`src/rtl/golden_nonce_tx_pkg.sv`:
```
// Shared encodings and defaults for the golden-nonce return path.
package golden_nonce_tx_pkg;

  typedef enum logic [1:0] {
    ST_IDLE  = 2'd0,
    ST_START = 2'd1,
    ST_DATA  = 2'd2,
    ST_STOP  = 2'd3
  } uart_st_e;

  typedef enum logic {
    SEQ_IDLE = 1'b0,
    SEQ_SEND = 1'b1
  } seq_e;

  localparam int DEF_BAUD_DIV   = 434;
  localparam int DEF_FIFO_DEPTH = 4;

endpackage

```
`src/rtl/uart_tx_byte.sv`:
```
// One UART 8N1 byte framer; start in the last stop cycle chains the next byte with no gap.
module uart_tx_byte
  import golden_nonce_tx_pkg::*;
#(
  parameter int BAUD_DIV = DEF_BAUD_DIV
) (
  input  logic       hash_clk,
  input  logic       reset,
  input  logic [7:0] byte_in,
  input  logic       start,
  output logic       done,
  output logic       txd
);

  uart_st_e    state_q, state_d;
  logic [15:0] baud_q, baud_d;
  logic [2:0]  bit_q, bit_d;
  logic [7:0]  sh_q, sh_d;
  logic        txd_q, txd_d;
  logic        tc;

  assign tc  = (baud_q == 16'(BAUD_DIV - 1));
  assign txd = txd_q;

  always_comb begin
    state_d = state_q;
    baud_d  = baud_q + 16'd1;
    bit_d   = bit_q;
    sh_d    = sh_q;
    done    = 1'b0;
    case (state_q)
      ST_IDLE: begin
        baud_d = '0;
        if (start) begin
          sh_d    = byte_in;
          state_d = ST_START;
        end
      end
      ST_START: begin
        if (tc) begin
          baud_d  = '0;
          bit_d   = '0;
          state_d = ST_DATA;
        end
      end
      ST_DATA: begin
        if (tc) begin
          baud_d = '0;
          sh_d   = {1'b0, sh_q[7:1]};
          bit_d  = bit_q + 3'd1;
          if (bit_q == 3'd7) state_d = ST_STOP;
        end
      end
      ST_STOP: begin
        if (tc) begin
          baud_d = '0;
          done   = 1'b1;
          if (start) begin
            sh_d    = byte_in;
            state_d = ST_START;
          end else begin
            state_d = ST_IDLE;
          end
        end
      end
      default: state_d = ST_IDLE;
    endcase
    // Line level follows the current state, so txd trails the state by one cycle.
    txd_d = 1'b1;
    if (state_q == ST_START)     txd_d = 1'b0;
    else if (state_q == ST_DATA) txd_d = sh_q[0];
  end

  always_ff @(posedge hash_clk) begin
    if (reset) begin
      state_q <= ST_IDLE;
      baud_q  <= '0;
      bit_q   <= '0;
      sh_q    <= '0;
      txd_q   <= 1'b1;
    end else begin
      state_q <= state_d;
      baud_q  <= baud_d;
      bit_q   <= bit_d;
      sh_q    <= sh_d;
      txd_q   <= txd_d;
    end
  end

endmodule

```
`src/rtl/golden_nonce_tx.sv`:
```
// Golden-nonce FIFO, little-endian byte sequencer and saturating drop counter feeding a UART.
module golden_nonce_tx
  import golden_nonce_tx_pkg::*;
#(
  parameter int BAUD_DIV   = DEF_BAUD_DIV,
  parameter int FIFO_DEPTH = DEF_FIFO_DEPTH
) (
  input  logic        hash_clk,
  input  logic        reset,
  input  logic [31:0] nonce_in,
  input  logic        nonce_valid,
  output logic        nonce_ready,
  output logic        txd,
  output logic        busy,
  output logic [7:0]  drop_count
);

  localparam int PW = $clog2(FIFO_DEPTH);
  localparam int CW = PW + 1;

  logic [31:0]   mem_q [FIFO_DEPTH];
  logic [PW-1:0] wr_q, rd_q;
  logic [CW-1:0] cnt_q;
  logic [31:0]   head;
  logic          full, empty, push, pop;

  seq_e          seq_q, seq_d;
  logic [23:0]   word_q, word_d;
  logic [1:0]    idx_q, idx_d;
  logic [7:0]    drop_q;
  logic          tx_start, tx_done;
  logic [7:0]    tx_byte;

  assign head        = mem_q[rd_q];
  assign full        = (cnt_q == CW'(FIFO_DEPTH));
  assign empty       = (cnt_q == '0);
  assign push        = nonce_valid && !full;
  assign nonce_ready = !full;
  assign busy        = (seq_q != SEQ_IDLE) || !empty;
  assign drop_count  = drop_q;

  always_comb begin
    seq_d    = seq_q;
    word_d   = word_q;
    idx_d    = idx_q;
    tx_start = 1'b0;
    tx_byte  = word_q[7:0];
    pop      = 1'b0;
    if (seq_q == SEQ_IDLE && !empty) begin
      pop      = 1'b1;
      tx_start = 1'b1;
      tx_byte  = head[7:0];
      word_d   = head[31:8];
      idx_d    = 2'd0;
      seq_d    = SEQ_SEND;
    end else if (seq_q == SEQ_SEND && tx_done) begin
      if (idx_q == 2'd3) begin
        seq_d = SEQ_IDLE;
      end else begin
        tx_start = 1'b1;
        word_d   = {8'h00, word_q[23:8]};
        idx_d    = idx_q + 2'd1;
      end
    end
  end

  always_ff @(posedge hash_clk) begin
    if (push) mem_q[wr_q] <= nonce_in;
  end

  always_ff @(posedge hash_clk) begin
    if (reset) begin
      wr_q   <= '0;
      rd_q   <= '0;
      cnt_q  <= '0;
      seq_q  <= SEQ_IDLE;
      word_q <= '0;
      idx_q  <= '0;
      drop_q <= '0;
    end else begin
      if (push) wr_q <= wr_q + PW'(1);
      if (pop)  rd_q <= rd_q + PW'(1);
      if (push && !pop)      cnt_q <= cnt_q + CW'(1);
      else if (pop && !push) cnt_q <= cnt_q - CW'(1);
      if (nonce_valid && full && drop_q != 8'hFF) drop_q <= drop_q + 8'd1;
      seq_q  <= seq_d;
      word_q <= word_d;
      idx_q  <= idx_d;
    end
  end

  uart_tx_byte #(
    .BAUD_DIV(BAUD_DIV)
  ) u_uart (
    .hash_clk(hash_clk),
    .reset   (reset),
    .byte_in (tx_byte),
    .start   (tx_start),
    .done    (tx_done),
    .txd     (txd)
  );

endmodule
```
`config.mk`:
```
export PLATFORM = asap7
export DESIGN_NAME = golden_nonce_tx
export DESIGN_NICKNAME = d
export VERILOG_FILES = /design/src/rtl/golden_nonce_tx_pkg.sv /design/src/rtl/uart_tx_byte.sv /design/src/rtl/golden_nonce_tx.sv
export SDC_FILE = /design/constraint.sdc
export NUM_CORES = 1
export LEC_CHECK = 0
export ABC_AREA = 0
export BUFFER_PORTS_ARGS = -buffer_cell BUFx2_ASAP7_75t_R
export CAP_MARGIN = 20
export CORE_MARGIN = 1
export CORE_UTILIZATION = 32
export CORNER = BC
export CTS_BUF_LIST = BUFx4_ASAP7_75t_R BUFx8_ASAP7_75t_R
export CTS_CLUSTER_DIAMETER = 20
export DETAILED_ROUTE_END_ITERATION = 10
export GPL_TIMING_DRIVEN = 0
export PLACE_DENSITY_LB_ADDON = 0.2
export SYNTH_ARGS = -nofsm -noshare
export SYNTH_HDL_FRONTEND = slang
export SYNTH_SLANG_ARGS = --single-unit
```
`constraint.sdc`:
```
# times in ps, capacitances in fF
create_clock -name hash_clk -period 594 [get_ports hash_clk]
set_input_delay 118.8 -clock hash_clk [delete_from_list [all_inputs] [get_ports hash_clk]]
set_output_delay 118.8 -clock hash_clk [all_outputs]
set_load 10 [all_outputs]
```
==> Word level (Yosys, flattened, before mapping) <==
Memory sizes are Yosys's and may differ from the RTL's. A register that Yosys moved wholly into a read port is not among the register bits.
Cells that the tools add are included.
{ "word_totals": {"ram_bits": 128, "ff_bits": 72, "out_inout_bits": 11, "in_bits": 35, "memories": 1} }
{ "op_classes": {"mux": 37, "reduce_logical": 27, "n_addsub": 8, "bitwise": 2, "eq_ne": 14} }
{ "mem_list": {"columns": ["name", "words", "width", "read_ports", "rd_clocked_by_memory_dff", "write_ports", "line_no", "rtl"], "rows": [
  ["mem_q", 4, 32, 1, 1, 1, "golden_nonce_tx.sv:21", "logic [31:0] mem_q [FIFO_DEPTH];"]
]} }
{ "ops": {"columns": ["operator", "count"], "rows": [
  ["2-to-1 mux 24 bit", 3],
  ["2-to-1 mux 8 bit", 4],
  ["one-hot mux 16 bit (2 select lines)", 1],
  ["one-hot mux 8 bit (3 select lines)", 1],
  ["adder 16 x 1 -> 16 bit (second input constant)", 1],
  ["equality test 16 x 9 -> 1 bit (second input constant)", 1],
  ["2-to-1 mux 16 bit", 1],
  ["2-to-1 mux 1 bit", 14],
  ["2-to-1 mux 2 bit", 7],
  ["2-to-1 mux 3 bit", 4],
  ["adder 8 x 1 -> 8 bit (second input constant)", 1],
  ["!= test 2 x 1 -> 1 bit (second input constant)", 4],
  ["!= test 8 bit (second input constant)", 1],
  ["one-hot mux 2 bit (4 select lines)", 1],
  ["nonzero test 2 bit", 4],
  ["logical AND 1 bit", 7],
  ["adder 2 x 1 -> 2 bit (second input constant)", 3],
  ["adder 3 x 1 -> 3 bit (second input constant)", 2],
  ["equality test 2 bit (second input constant)", 3],
  ["equality test 3 bit (second input constant)", 2],
  ["one-hot mux 3 bit (2 select lines)", 1],
  ["AND reduction 2 bit", 3],
  ["AND reduction 3 bit", 2],
  ["AND reduction 5 bit", 1],
  ["11 further kinds", 16]
]} }

==> Longest topological paths before layout <==
Gate-level depths: netlist (run 1).
{ "depth": {"word_depth": 9, "depth_mapped": 8, "ltp_nobuf": 6} }

==> Hierarchy <==
A second synthesis (run 1) with hierarchy kept.
{ "unflattened": {"cells_unflattened": 1108, "area_unflattened_um2": 140.085} }
{ "modules_own_cells": {"columns": ["module", "cells_each", "area_each_um2", "instances"], "rows": [
  ["golden_nonce_tx", 948, 118.229, 1],
  ["uart_tx_byte", 160, 21.855, 1]
]} }

==> Worst setup path before layout (run 1) <==
OpenSTA, ideal clock, no wires.
{ "synth_timing": {"path_kind": "input -> register", "startpoint": "input nonce_valid", "endpoint": "register drop_q[4], in the netlist drop_count[4]", "arrival_ps": 246.6, "path_slack_ps": 332.2, "path_stages": 6, "n_path_buf": 0, "cell_sequence": "INVx1 -> OR3x1 -> OR4x1 -> OR3x1 -> NAND2x1 -> OA211x2"} }
{ "synth_via": {"elab_chain_len": 2} }
{ "synth_rtl": {"columns": ["element", "line_no", "rtl"], "rows": [
  ["start, declared", "golden_nonce_tx.sv:11", "input logic nonce_valid,"],
  ["logical AND 1 bit (2 in a row)", "golden_nonce_tx.sv:85", "if (nonce_valid && full && drop_q != 8'hFF) drop_q <= drop_q + 8'd1;"],
  ["end signal, assigned", "golden_nonce_tx.sv:85", null],
  ["end, declared", "golden_nonce_tx.sv:30", "logic [7:0] drop_q;"]
]} }
Every way passes these cells.
A chain may end at the register's enable or synchronous reset.

==> Worst setup path in the final report (run 1) <==
{ "layout_timing": {"startpoint": "register seq_q", "endpoint": "output busy"} }
{ "layout_via": {"elab_chain_len": 1} }
{ "layout_rtl": {"columns": ["element", "line_no", "rtl"], "rows": [
  ["start, declared", "golden_nonce_tx.sv:27", "seq_e seq_q, seq_d;"],
  ["start signal, assigned", "golden_nonce_tx.sv:86", "seq_q <= seq_d;"],
  ["logical OR 1 bit", "golden_nonce_tx.sv:39", "assign busy = (seq_q != SEQ_IDLE) || !empty;"],
  ["end, declared", "golden_nonce_tx.sv:14", "output logic busy,"]
]} }
Every way passes these cells.

==> results of run 1 <==
cells by family (layout without fill, tap and decap cells):
logic type	Yosys count	after routing	share of synthesized area (%)
AOI/OAI and AO/OA	289	289	21.9
xor gates and xnor gates	9	9	1.08
buffers and inverters	187	273	7.82
DFF	202	202	43.9
and+or+nand+nor	381	381	25.4
metrics by stage:
stage	area (um^2)	power, mW	cells
5_1_grt	148	2.12	1304
4_1_cts	148	2.06	1304
6_report	148	2.05	1304
3_5_place_dp	142	1.62	1262
2_1_floorplan	134	1.53	1068
3_3_place_gp	142	1.62	1262
worst max-delay path, stage by stage (launching register included):
cell                  delay (ps)
DFFHQNx1_ASAP7_75t_R          35
BUFx2_ASAP7_75t_R             24
AND4x1_ASAP7_75t_R            29
INVx1_ASAP7_75t_R              7
BUFx2_ASAP7_75t_R             25
cell type report:
type | count | area (um^2)
tap | 150 | 4.37
multi-input combinational | 679 | 64.9
timing repair buffer | 44 | 3.21
fill | 2084 | 265
inverter | 113 | 4.94
buffer | 74 | 5.55
clock inverter | 4 | 0.248
sequential | 202 | 58.9
clock buffer | 38 | 5.92
flip-flops by register name (all words and copies together) (netlist names), named ones only:
register        count
drop_count          8
u_uart.txd          1
u_uart.sh_q         8
seq_q               1
word_q             24
wr_q                2
u_uart.baud_q      16
mem_q             128
u_uart.state_q      2
rd_q                2
idx_q               2
cnt_q               3
u_uart.bit_q        3
power by group:
| group | switching [mW] | total (mW) | internal (mW) | leakage [nW] |
|---|---|---|---|---|
| combinational | 0.335 | 0.707 | 0.372 | 53.3 |
| clock | 0.188 | 0.442 | 0.254 | 5.17 |
| sequential | 0.117 | 0.899 | 0.782 | 31.7 |
per-layer routing:
metal | share of wire (%) | global-route usage, %
M2 | 45 | 16.5
M3 | 48 | 14.4
M4 | 4.0 | 1.47
M5 | 2.6 | 1.28
M6 | 0 | 0
M7 | 0 | 0
layout by cell type, fill, tap and decap left out, types with 4 or more instances in the layout:
master,instances
XNOR2x2_ASAP7_75t_R,6
OR5x1_ASAP7_75t_R,4
BUFx3_ASAP7_75t_R,11
OAI21x1_ASAP7_75t_R,6
AND3x1_ASAP7_75t_R,26
BUFx4_ASAP7_75t_R,10
AND2x2_ASAP7_75t_R,13
DFFHQNx1_ASAP7_75t_R,202
AO21x1_ASAP7_75t_R,137
AOI21x1_ASAP7_75t_R,7
OR3x1_ASAP7_75t_R,39
OR4x1_ASAP7_75t_R,11
INVx1_ASAP7_75t_R,113
OA211x2_ASAP7_75t_R,84
OR2x2_ASAP7_75t_R,11
NOR2x1_ASAP7_75t_R,169
OA21x2_ASAP7_75t_R,48
AND4x1_ASAP7_75t_R,12
NAND2x1_ASAP7_75t_R,89
BUFx2_ASAP7_75t_R,107
BUFx8_ASAP7_75t_R,28
how the worst min path moves through the flow:
stage / start / to / depth (start not counted)
2_1_floorplan: idx_q[1] / idx_q[0] / 1
3_3_place_gp: idx_q[1] / idx_q[0] / 1
3_5_place_dp: idx_q[1] / idx_q[0] / 1
4_1_cts: idx_q[1] / idx_q[0] / 1
5_1_grt: idx_q[1] / idx_q[0] / 1
6_report: idx_q[1] / idx_q[0] / 1
==> results summary, run 1 <==
The critical path is of the flop to primary output type. The total iterations of the first detailed-routing run came out at 4. Along the worst path, the maximum fanout reaches 9.

The count of H-tree levels built during CTS came out at 1. The type of destination of the critical path is a primary output. The clock edge transition at the registers on the reported setup and hold paths came out at between 10 and 15 ps. In the routed design, unresolved DRC markers number 0. The number of vias after detailed routing came out at between 9000 and 10000. The post-layout net count is ~1200.

Yosys attributes the largest share of cell area to DFFHQNx1_ASAP7_75t_R (44%), NOR2x1_ASAP7_75t_R (11%), AO21x1_ASAP7_75t_R (8.9%). The clock root buffer is BUFx4_ASAP7_75t_R. Counting every net in the synthesized netlist gives around 1100. The post-place setup slack is 299 ps. Dividing the synthesized area by the synthesized cell count gives between 0.1 and 0.15 um^2. After the first detailed-routing iteration, the DRC count stood at 117. For the pin with the worst max-slew slack, the measured transition is 52.8 ps. The final setup slack of the worst path came out at ~280 ps.

Yosys instantiated no cell more often than DFFHQNx1_ASAP7_75t_R. The minimum period implied by the final worst setup slack is approximately 310 ps. The fraction of final layout cells sized beyond drive strength 1 came out at 28.7%. The dominant register cell in the synthesized netlist is DFFHQNx1_ASAP7_75t_R. Of the available clock period, the critical path in the final layout requires between 50% and 60%. The critical path starts at seq_q. The class of the tightest hold or removal check is flop to flop. The routability-driven placement congestion ratio is 0.553. For this run, the number of Yosys warnings is 1. The flow ran to the end, and the final reports show no timing, DRC or antenna violations. After detailed routing, the average wire length per cell comes to about 2.3 um. The number of sinks driven by the clock tree came out at between 200 and 250. The wire length of the first global-routing pass is approximately 4500 um. 0 antenna diodes ended up in the layout.

The relative area change from synthesis to final layout came out at 10.2%. For this run, the total global-route usage over all layers was measured as 6.95%. The number of instances in the synthesized netlist came out at approximately 1100.

The maximum root-to-sink buffer count came out at 3. The number of cells on the worst reg-to-reg path is 8. The amount of wire on M3 after detailed routing is around 1400 um.

The terminus of the critical flop-to-flop path is mem_q[2][22]. The startpoint identified for the worst register-to-register timing path is cnt_q[1]. TritonCTS built the clock tree. The post-route M2 wirelength is around 1300 um. The placement row count came out at between 70 and 80. The post-detailed-route count of antenna-violating nets is 0.

The routed wire length is roughly 3000 um. The count of port buffers added during placement is between 40 and 50. The effective utilization at floorplan is 32.5%. In the synthesized netlist, the cells that appear most often are DFFHQNx1_ASAP7_75t_R (202), NOR2x1_ASAP7_75t_R (169), AO21x1_ASAP7_75t_R (137).

The worst-case headroom to the max-slew limit is 83.5%. Of all flip-flops after synthesis, the portion carrying an async set or reset was 0%. The die is ~22 um tall. The cell area after technology mapping came out at approximately 130 um^2. The leakage power figure is 90.2 nW. The synthesized design contains 202 register bits.

The floorplan step defined a core boundary enclosing around 410 um^2. The startpoint class of the critical path is a flop. The leading area contributor after synthesis is DFFHQNx1_ASAP7_75t_R. Once the clock tree was built, the setup fixing pass inserted 0 buffers. Once layout is complete, the utilization of the core stands at between 30% and 40%. Detailed routing placed a total of about 120 um of wire on M4. The number of hold violations in the final report came out at 0. At the worst endpoint, the required time is 475 ps.

The maximum number of pins on one net before global-route repair is 13. The number of different library cells used by synthesis comes to 29. Setup repair after global routing left no endpoint under its margin. Counting the buffers created by CTS gives 25. The post-synthesis sequential area ratio came out at between 40% and 50%. The maximum clock skew at final layout came out at between 5 and 6 ps.

The placed wire-length estimate after detailed placement is approximately 2000 um. For this design the top-level I/O count stands at 46. The number of global-route vias before repair was about 8500. The number of hold buffers added after cts is 0. The setup slack of the worst register-to-register path is 358 ps. The final number of max-transition violations came to 0. VDD sags by at most 3.17 mV. The critical path ends at busy.

The die area came out at ~510 um^2. The number of instances resized during post-cts repair is 0. Dividing the detail-routed via count by the number of cells gives slightly below 7.

The global route total overflow came out at 0. The highest achievable clock rate is approximately 3.2 GHz. The number of maximum-capacitance constraint violations came out at 0. The sum of negative setup slack came out at 0 ps.

The data arrival time of the worst path is roughly 190 ps. Hold timing on the final database bottoms out at a slack of 39.3 ps. The share of the synthesized area in the top cell type is about 44%.

The count of endpoints failing setup in the final report is 0. The insertion delay of the later-clocked pin in the worst-skew pair is approximately 74 ps. The areal power density over the cells came out at around 14000 nW/um^2. The floorplan step set the die width to ~22 um.
Power figures use the tool's default switching activity.
==> run 2: changes to the inputs <==
- ABC_AREA: 0 -> 1
- clock period: 594 -> 260 ps (I/O delays scaled with it)
==> run 2 against run 1 <==
Against the previous run:
- power rose by 150%
- via count fell by 0.33%
- die area rose by 0.77%
- utilization rose by 0.72 points
- global-route usage barely moved
- sequential cell count did not move
- combinational power rose to 2.8 times the previous value
- critical path depth did not move
==> results summary, run 2 <==
The flow ran to the end, and the final reports show no timing, DRC or antenna violations. The cell area after technology mapping is 135 um^2. STA classifies the critical path startpoint as a flop.

The maximum clock skew at final layout came out at 4.94 ps. Measured against its own limit, the worst slew margin works out to between 70% and 80%. Dividing the detail-routed wire length by the instance count gives ~2.2 um. Yosys attributes the largest share of cell area to DFFHQNx1_ASAP7_75t_R (44%), AO21x1_ASAP7_75t_R (12%), OA21x2_ASAP7_75t_R (9.2%). The type of the setup path with the least slack is flop to primary output. The number of hold violations in the final report came out at 0. The diode insertion count for antenna repair came out at 0. The initial utilization of the core area, before any placement, comes to 32.6%. The depth of the worst register-to-register path came out at 8.

The number of DRC violations after detailed-routing iteration 0 came out at between 100 and 150. The data arrival time of the worst path came out at slightly below 200 ps. The CTS tree is built.

The die area came out at 509 um^2. The flip-flop count of the largest register, all copies and words added came out at between 100 and 150. The standard cell with the maximum stage delay on the critical path is DFFHQNx2_ASAP7_75t_R. Together, buffers and inverters on the worst path number 1.

Sorting the synthesized cells by how often they occur yields DFFHQNx1_ASAP7_75t_R (202), AO21x1_ASAP7_75t_R (192), NAND2x1_ASAP7_75t_R (142). The biggest area contributor in the post-synthesis netlist is DFFHQNx1_ASAP7_75t_R. The total global routing track utilization is 6.98%.

The die is between 20 and 25 um wide. Across all register-to-register paths, the minimum setup slack is ~32 ps. Power comes to just over 5 mW.

The detail route stage leaves a number of antenna-violating nets equal to 0. The leakage power figure came out at around 90 nW. The final number of max-transition violations was 0. On the worst path, the slowest cell contributes a delay of 50 ps. The die outline height is roughly 23 um. The routed wire length is around 2900 um. The count of H-tree levels built during CTS is 1. Summed over all nets, wire length on M4 after detailed routing comes to approximately 120 um. The synthesized design devotes to its leading area cell type 43.5% of total area.

The maximum root-to-sink buffer count is 3. The amount of wire on M3 after detailed routing came out at roughly 1400 um. The core region area came out at around 420 um^2. The count of endpoints failing setup in the final report came out at 0. The count of port buffers added during placement came out at 44. After legalization and detailed placement, the total HPWL measured approximately 2100 um. The number of sinks driven by the clock tree came out at around 200. The number of I/O pins came out at 46.

Once placement completed, the tool counted placed cells totaling ~1200. The DRC violations left came out at 0. The sum of negative setup slack is 0 ps. The total CTS buffers is 25. The insertion delay of the later-clocked pin in the worst-skew pair came out at about 73 ps. After clock tree synthesis, the setup repair step added 0 buffers. The tightest min-delay check is of the primary input to flop type. The total of warnings raised by yosys came out at 1. Walking the worst path, the cells encountered are NAND2x2 > NOR2x2 > NAND2x1 > BUFx3. The placed cell area is about 140 um^2. By instance count, the leading cell after synthesis is DFFHQNx1_ASAP7_75t_R.

The relative area change from synthesis to final layout is 12.1%. The number of global-route vias before repair came to 8464. The post-layout net count is between 1000 and 1500. The worst setup path is captured at a primary output. The per-instance average area after synthesis is 0.128 um^2.

In this run the core area contains 75 standard-cell rows. The detail-routed via count per cell is 6.79. Ranked by flip-flop count, first place goes to mem_q. The wire length of the first global-routing pass is between 4000 and 5000 um.

The register bit count reported by yosys came out at 202. The cell class contributing the biggest share of worst-path delay is flip-flops. The cell sitting at the root of the clock tree is a BUFx4_ASAP7_75t_R. The required time of the worst setup path is just over 200 ps. The final critical-path share of the clock period came out at around 96%. At the pin with the least slew margin, the transition time is ~79 ps. Setup repair after global routing left no endpoint under its margin. The worst hold path cell count came out at 3. Of all nets on the critical path, the largest fanout is 5. The finished cells cover 152 um^2. The global route total overflow came out at 0.

The maximum number of pins on one net before global-route repair came out at 13. After technology mapping, the gate count stands at 1055. Of all flip-flops after synthesis, the portion carrying an async set or reset was 0%. The post-route M2 wirelength is between 1000 and 1500 um.

The congestion estimate from routability-driven global placement came to approximately 0.55. The critical path depth in cells is 4. The post-synthesis sequential area ratio came out at 43.5%. The number of vias after detailed routing is about 9000. The worst path needs approximately 250 ps of the cycle, external delays included. In the final layout, the share of cells above drive strength 1 is a little under a third. Dividing total power by cell area gives a power density of ~33000 nW/um^2. After the flow finishes, the layout carries non-filler instances totaling approximately 1300. The most common cell after layout, fill and taps aside is DFFHQNx1_ASAP7_75t_R.

Clock-pin slew was measured on the worst setup and hold paths at around 12 ps. IR analysis of the VDD net gives a maximum drop of ~8.5 mV. For this run, the leading register cell type out of synthesis is DFFHQNx1_ASAP7_75t_R. The largest registers in the layout are mem_q x128, word_q x24, u_uart.baud_q x16. In the layout the commonest cells are DFFHQNx1_ASAP7_75t_R (201), AO21x1_ASAP7_75t_R (192), NAND2x1_ASAP7_75t_R (142). The number of fill cells is 2072.

Counting distinct cell types in the post-synthesis netlist gives 29. The core occupancy in the finished layout is around 37%. When the netlist entered floorplanning its net count stood at 1090. Derived from the worst setup path, the maximum achievable clock frequency is about 4 GHz. The number of maximum-capacitance constraint violations came out at 0. The total iterations of the first detailed-routing run came out at 2.
run 2: cell types whose count changed after synthesis, moves of 11 or more:
| cell | previous run | this run |
|---|---|---|
| OR3x1_ASAP7_75t_R | 39 | 3 |
| OAI21x1_ASAP7_75t_R | 6 | 23 |
| OA21x2_ASAP7_75t_R | 48 | 122 |
| INVx1_ASAP7_75t_R | 113 | 77 |
| BUFx2_ASAP7_75t_R | 63 | 48 |
| OR4x1_ASAP7_75t_R | 11 | 0 |
| NAND2x1_ASAP7_75t_R | 89 | 142 |
| AO21x1_ASAP7_75t_R | 137 | 192 |
| AND4x1_ASAP7_75t_R | 12 | 0 |
| AOI21x1_ASAP7_75t_R | 7 | 49 |
| NOR2x1_ASAP7_75t_R | 169 | 96 |
| OA211x2_ASAP7_75t_R | 84 | 9 |
run 2: final timing paths:
kind                          start        endpoint
setup reg to reg  u_uart.baud_q[10]  u_uart.sh_q[7]
hold / removal         nonce_in[10]    mem_q[1][10]
hold reg to reg      u_uart.sh_q[0]      u_uart.txd
setup / recovery           cnt_q[0]            busy
run 2: power by group:
part	internal (mW)	total, mW	switching (mW)
combinational	0.940	1.99	1.05
sequential	1.76	1.99	0.230
clock	0.614	1.05	0.431
total	3.31	5.03	1.71
run 2: area by class of cell:
type	instances	area (um^2)	area share, %
multi-input combinational	706	67.8	44.7
clock inverter	3	0.204	0.134
timing repair buffer	76	5.55	3.66
buffer	66	5.07	3.34
sequential	202	58.9	38.8
inverter	81	3.60	2.37
tap	150	4.37	2.88
clock buffer	40	6.27	4.13
run 2: tightest hold or removal path: stages:
cell	delay, ps
BUFx2_ASAP7_75t_R	11
BUFx2_ASAP7_75t_R	15
AO21x1_ASAP7_75t_R	15
run 2: logic make-up after synthesis:
family,count (synthesis),synth area share (%)
buf+inv,147,6.41
simple gates,299,20.1
xor+xnor,2,0.237
compound gates,405,29.8
flops,202,43.5
run 2: through the flow:
stage,setup slack (ps),hold WS (ps)
4_1_cts,1.49,4.33
3_5_place_dp,28.2,36.2
2_1_floorplan,51.3,34.1
6_report,10.7,8.07
5_1_grt,1.34,1.79
3_3_place_gp,28.7,36.4
run 2: metal layers:
| layer | GRT usage, % | vias to the layer above | part of all wire [%] |
|---|---|---|---|
| M7 | 0 | - | 0 |
| M6 | 0 | 0 | 0 |
| M5 | 1.39 | 0 | 2.7 |
| M4 | 1.37 | 65 | 4.2 |
| M3 | 14.1 | 258 | 47 |
| M2 | 17.1 | 4972 | 46 |
| M1 | - | 3693 | - |
run 2: repair_timing:
action | in CTS | in global routing
endpoints found under the setup margin | 0 | 1
hold endpoints to repair | 120 | 0
hold buffers | 32 | 0
resized for setup | 0 | 2
==> run 3: changes to the inputs <==
- CORE_UTILIZATION: 32 -> 35
==> run 3 against run 2 <==
Against the previous run:
- worst setup slack better by 1.7 ps
- clock skew grew 2.5 ps
- power grew 0.85%
- utilization is 3.4 points higher
- sequential share of layout area fell by 0.082 points
- largest cell class unchanged
==> results summary, run 3 (synthesis results as in run 2) <==
For this run, design rule violations remaining after detail routing come to 0. The number of fill cells came out at 1885. The total iterations of the first detailed-routing run came out at 4. The final number of max-transition violations came to 0.

The relative contribution of sequential cells to total power came out at between 30 and 40%. The first global-routing pass estimated around 4500 um of wire. In the final layout, the registers with the most flip-flops are mem_q x128, word_q x24, u_uart.baud_q x16.

The mean routed wirelength per cell came out at between 2 and 2.5 um. The effective utilization at floorplan is a little over a third. The post-place setup slack is a little under 30 ps. TritonCTS built the clock tree. The count of port buffers added during placement is 44. The leakage power figure came out at approximately 90 nW.

The tool flagged a number of max-cap violations equal to 0. The origin of the critical flop-to-flop path is u_uart.baud_q[10]. Entering global routing, the biggest net connects 14 pins. The internal power consumption is 3.34 mW.

The count of H-tree levels built during CTS came out at 1. Counting every sink on the clock net gives ~200. Wires add up to roughly 2900 um. The startpoint class of the critical path is a flop. At the pin with the least slew margin, the transition time is roughly 77 ps. The number of hold violations in the final report came out at 0. Once the clock tree was built, the setup fixing pass inserted 0 buffers. The total CTS buffers is 26. STA classifies the critical path endpoint as a primary output. The endpoint with the worst hold slack is mem_q[1][4]. The diode insertion count for antenna repair came out at 0. The flow ran to the end, and the final reports show no timing, DRC or antenna violations. Once layout is complete, the utilization of the core stands at about two fifths. Once placement completed, the tool counted placed cells totaling 1243. The areal power density over the cells came out at between 30000 and 40000 nW/um^2.

The clock edge transition at the registers on the reported setup and hold paths is ~12 ps. The insertion delay of the later-clocked pin in the worst-skew pair came out at ~75 ps. The type of the setup path with the least slack is flop to primary output. The class of the tightest hold or removal check is primary input to flop. The routability-driven placement congestion ratio came out at 0.557. Setup repair after global routing left no endpoint under its margin.

The critical-path maximum fanout came out at 5. The library cell used most frequently in the layout, excluding fill and tap cells, is DFFHQNx1_ASAP7_75t_R. The worst supply voltage drop on vdd is ~7 mV. The part of the total power dissipated in the clock network came out at 21.4%.

The number of I/O pins came out at 46. Across all register-to-register paths, the minimum setup slack is around 32 ps. The count of endpoints failing setup in the final report came out at 0. The final critical-path share of the clock period is a little over nine tenths. The post-detailed-route count of antenna-violating nets came out at 0. Summing all multi-input logic gate instances after layout gives just under 70 um^2. The worst-case headroom to the max-slew limit is 75.8%. The relative area change from synthesis to final layout came out at 12.4%.

The fraction of power spent switching nets is roughly 34%. Of the cells placed in the final design, the portion with a size suffix greater than 1 is between 30 and 40%. The switching component of the power is around 1.7 mW. After layout, the worst setup slack is between 10 and 15 ps. The final standard cell count with taps included and fillers excluded came out at about 1300. The register with the most flip-flops is mem_q. The clock root buffer is BUFx4_ASAP7_75t_R.

The total overflow left after global routing is 0. In the final layout, flip-flops and latches occupy about 60 um^2. The sum of negative setup slack is 0 ps. The detail-routed via count per cell is between 6 and 7.

The die width is about 22 um. The die outline height came out at 21.7 um. The terminus of the critical flop-to-flop path is u_uart.sh_q[7]. The die area came out at about 470 um^2.

The number of DRC violations after detailed-routing iteration 0 is approximately 150. In the layout the commonest cells are DFFHQNx1_ASAP7_75t_R (201), AO21x1_ASAP7_75t_R (192), NAND2x1_ASAP7_75t_R (142). In this run the deepest clock path goes through 3 buffers.

The hold path startpoint is nonce_in[4]. The total global routing track utilization is around 7.4%. The share of total power dissipated in combinational logic is approximately two fifths. The number of global-route vias before repair came out at 8361. STA puts the critical path data arrival time at 196 ps. Clock skew on the completed layout was measured at between 7 and 8 ps. Across all layers, the routed design uses between 9000 and 10000 vias. The worst hold path passes through 3 cells. The total chip power came out at between 5 and 6 mW.

The core region area is approximately 380 um^2. The post-layout net count is between 1000 and 1500. The required time of the worst setup path is between 200 and 250 ps.

The depth of the worst register-to-register path is 8. The placed wire-length estimate after detailed placement is a little over 2000 um. In this run the core area contains 72 standard-cell rows. The flip-flop count of the largest register, all copies and words added is approximately 130. Derived from the worst setup path, the maximum achievable clock frequency is between 4 and 5 GHz.

The minimum period implied by the final worst setup slack is around 250 ps.
## run 3: layer usage
layer	up-vias	routed length [um]	track usage [%]
M6	0	0	0
M4	58	186	1.79
M1	3701	-	-
M5	0	74	1.32
M7	-	0	0
M3	317	1360	14.7
M2	4949	1260	18.1
## run 3: cell type report
type                            instances  share of cell area [%]
Clock buffer                           42                    4.26
Multi-Input combinational cell        706                    44.6
Sequential cell                       202                    38.7
Tap cell                              144                    2.76
Inverter                               81                    2.37
Clock inverter                          6                   0.278
Buffer                                 66                    3.34
Timing Repair Buffer                   77                    3.70
## run 3: worst max-delay path, cell delays in order, from the launching register on
cell,delay (ps)
DFFHQNx2_ASAP7_75t_R,51
NAND2x2_ASAP7_75t_R,19
NOR2x2_ASAP7_75t_R,14
NAND2x1_ASAP7_75t_R,13
BUFx3_ASAP7_75t_R,23
## run 3: how the worst max path moves through the flow
stage | from | endpoint | cells past startpoint
final | cnt_q[0] | busy | 4
after global routing | cnt_q[0] | busy | 4
after CTS | cnt_q[0] | busy | 4
after detailed placement | u_uart.baud_q[10] | u_uart.sh_q[7] | 8
after global placement | u_uart.baud_q[10] | u_uart.sh_q[7] | 8
after floorplan | u_uart.baud_q[10] | u_uart.sh_q[7] | 8
## run 3: power by group through the flow
stage | registers [mW] | logic (mW) | clock network [mW]
2_1_floorplan | 2.00 | 1.74 | 0
3_3_place_gp | 2.03 | 1.99 | 0
3_5_place_dp | 2.03 | 1.99 | 0
4_1_cts | 1.99 | 2.01 | 1.10
5_1_grt | 2.01 | 2.10 | 1.14
6_report | 1.99 | 2.00 | 1.08
## run 3: timing repair
item,in CTS,in global routing
hold endpoints to repair,120,1
endpoints found under the setup margin,0,2
resized for setup,0,2
hold buffers,32,1
## run 3: per-stage QoR
| stage | hold WS [ps] | instance area, um^2 |
|---|---|---|
| global route | 0.0245 | 152 |
| CTS | 1.65 | 152 |
| finish | 5.78 | 152 |
| floorplan | 34.1 | 135 |
| global placement | 36.4 | 143 |
| detailed placement | 36.0 | 143 |
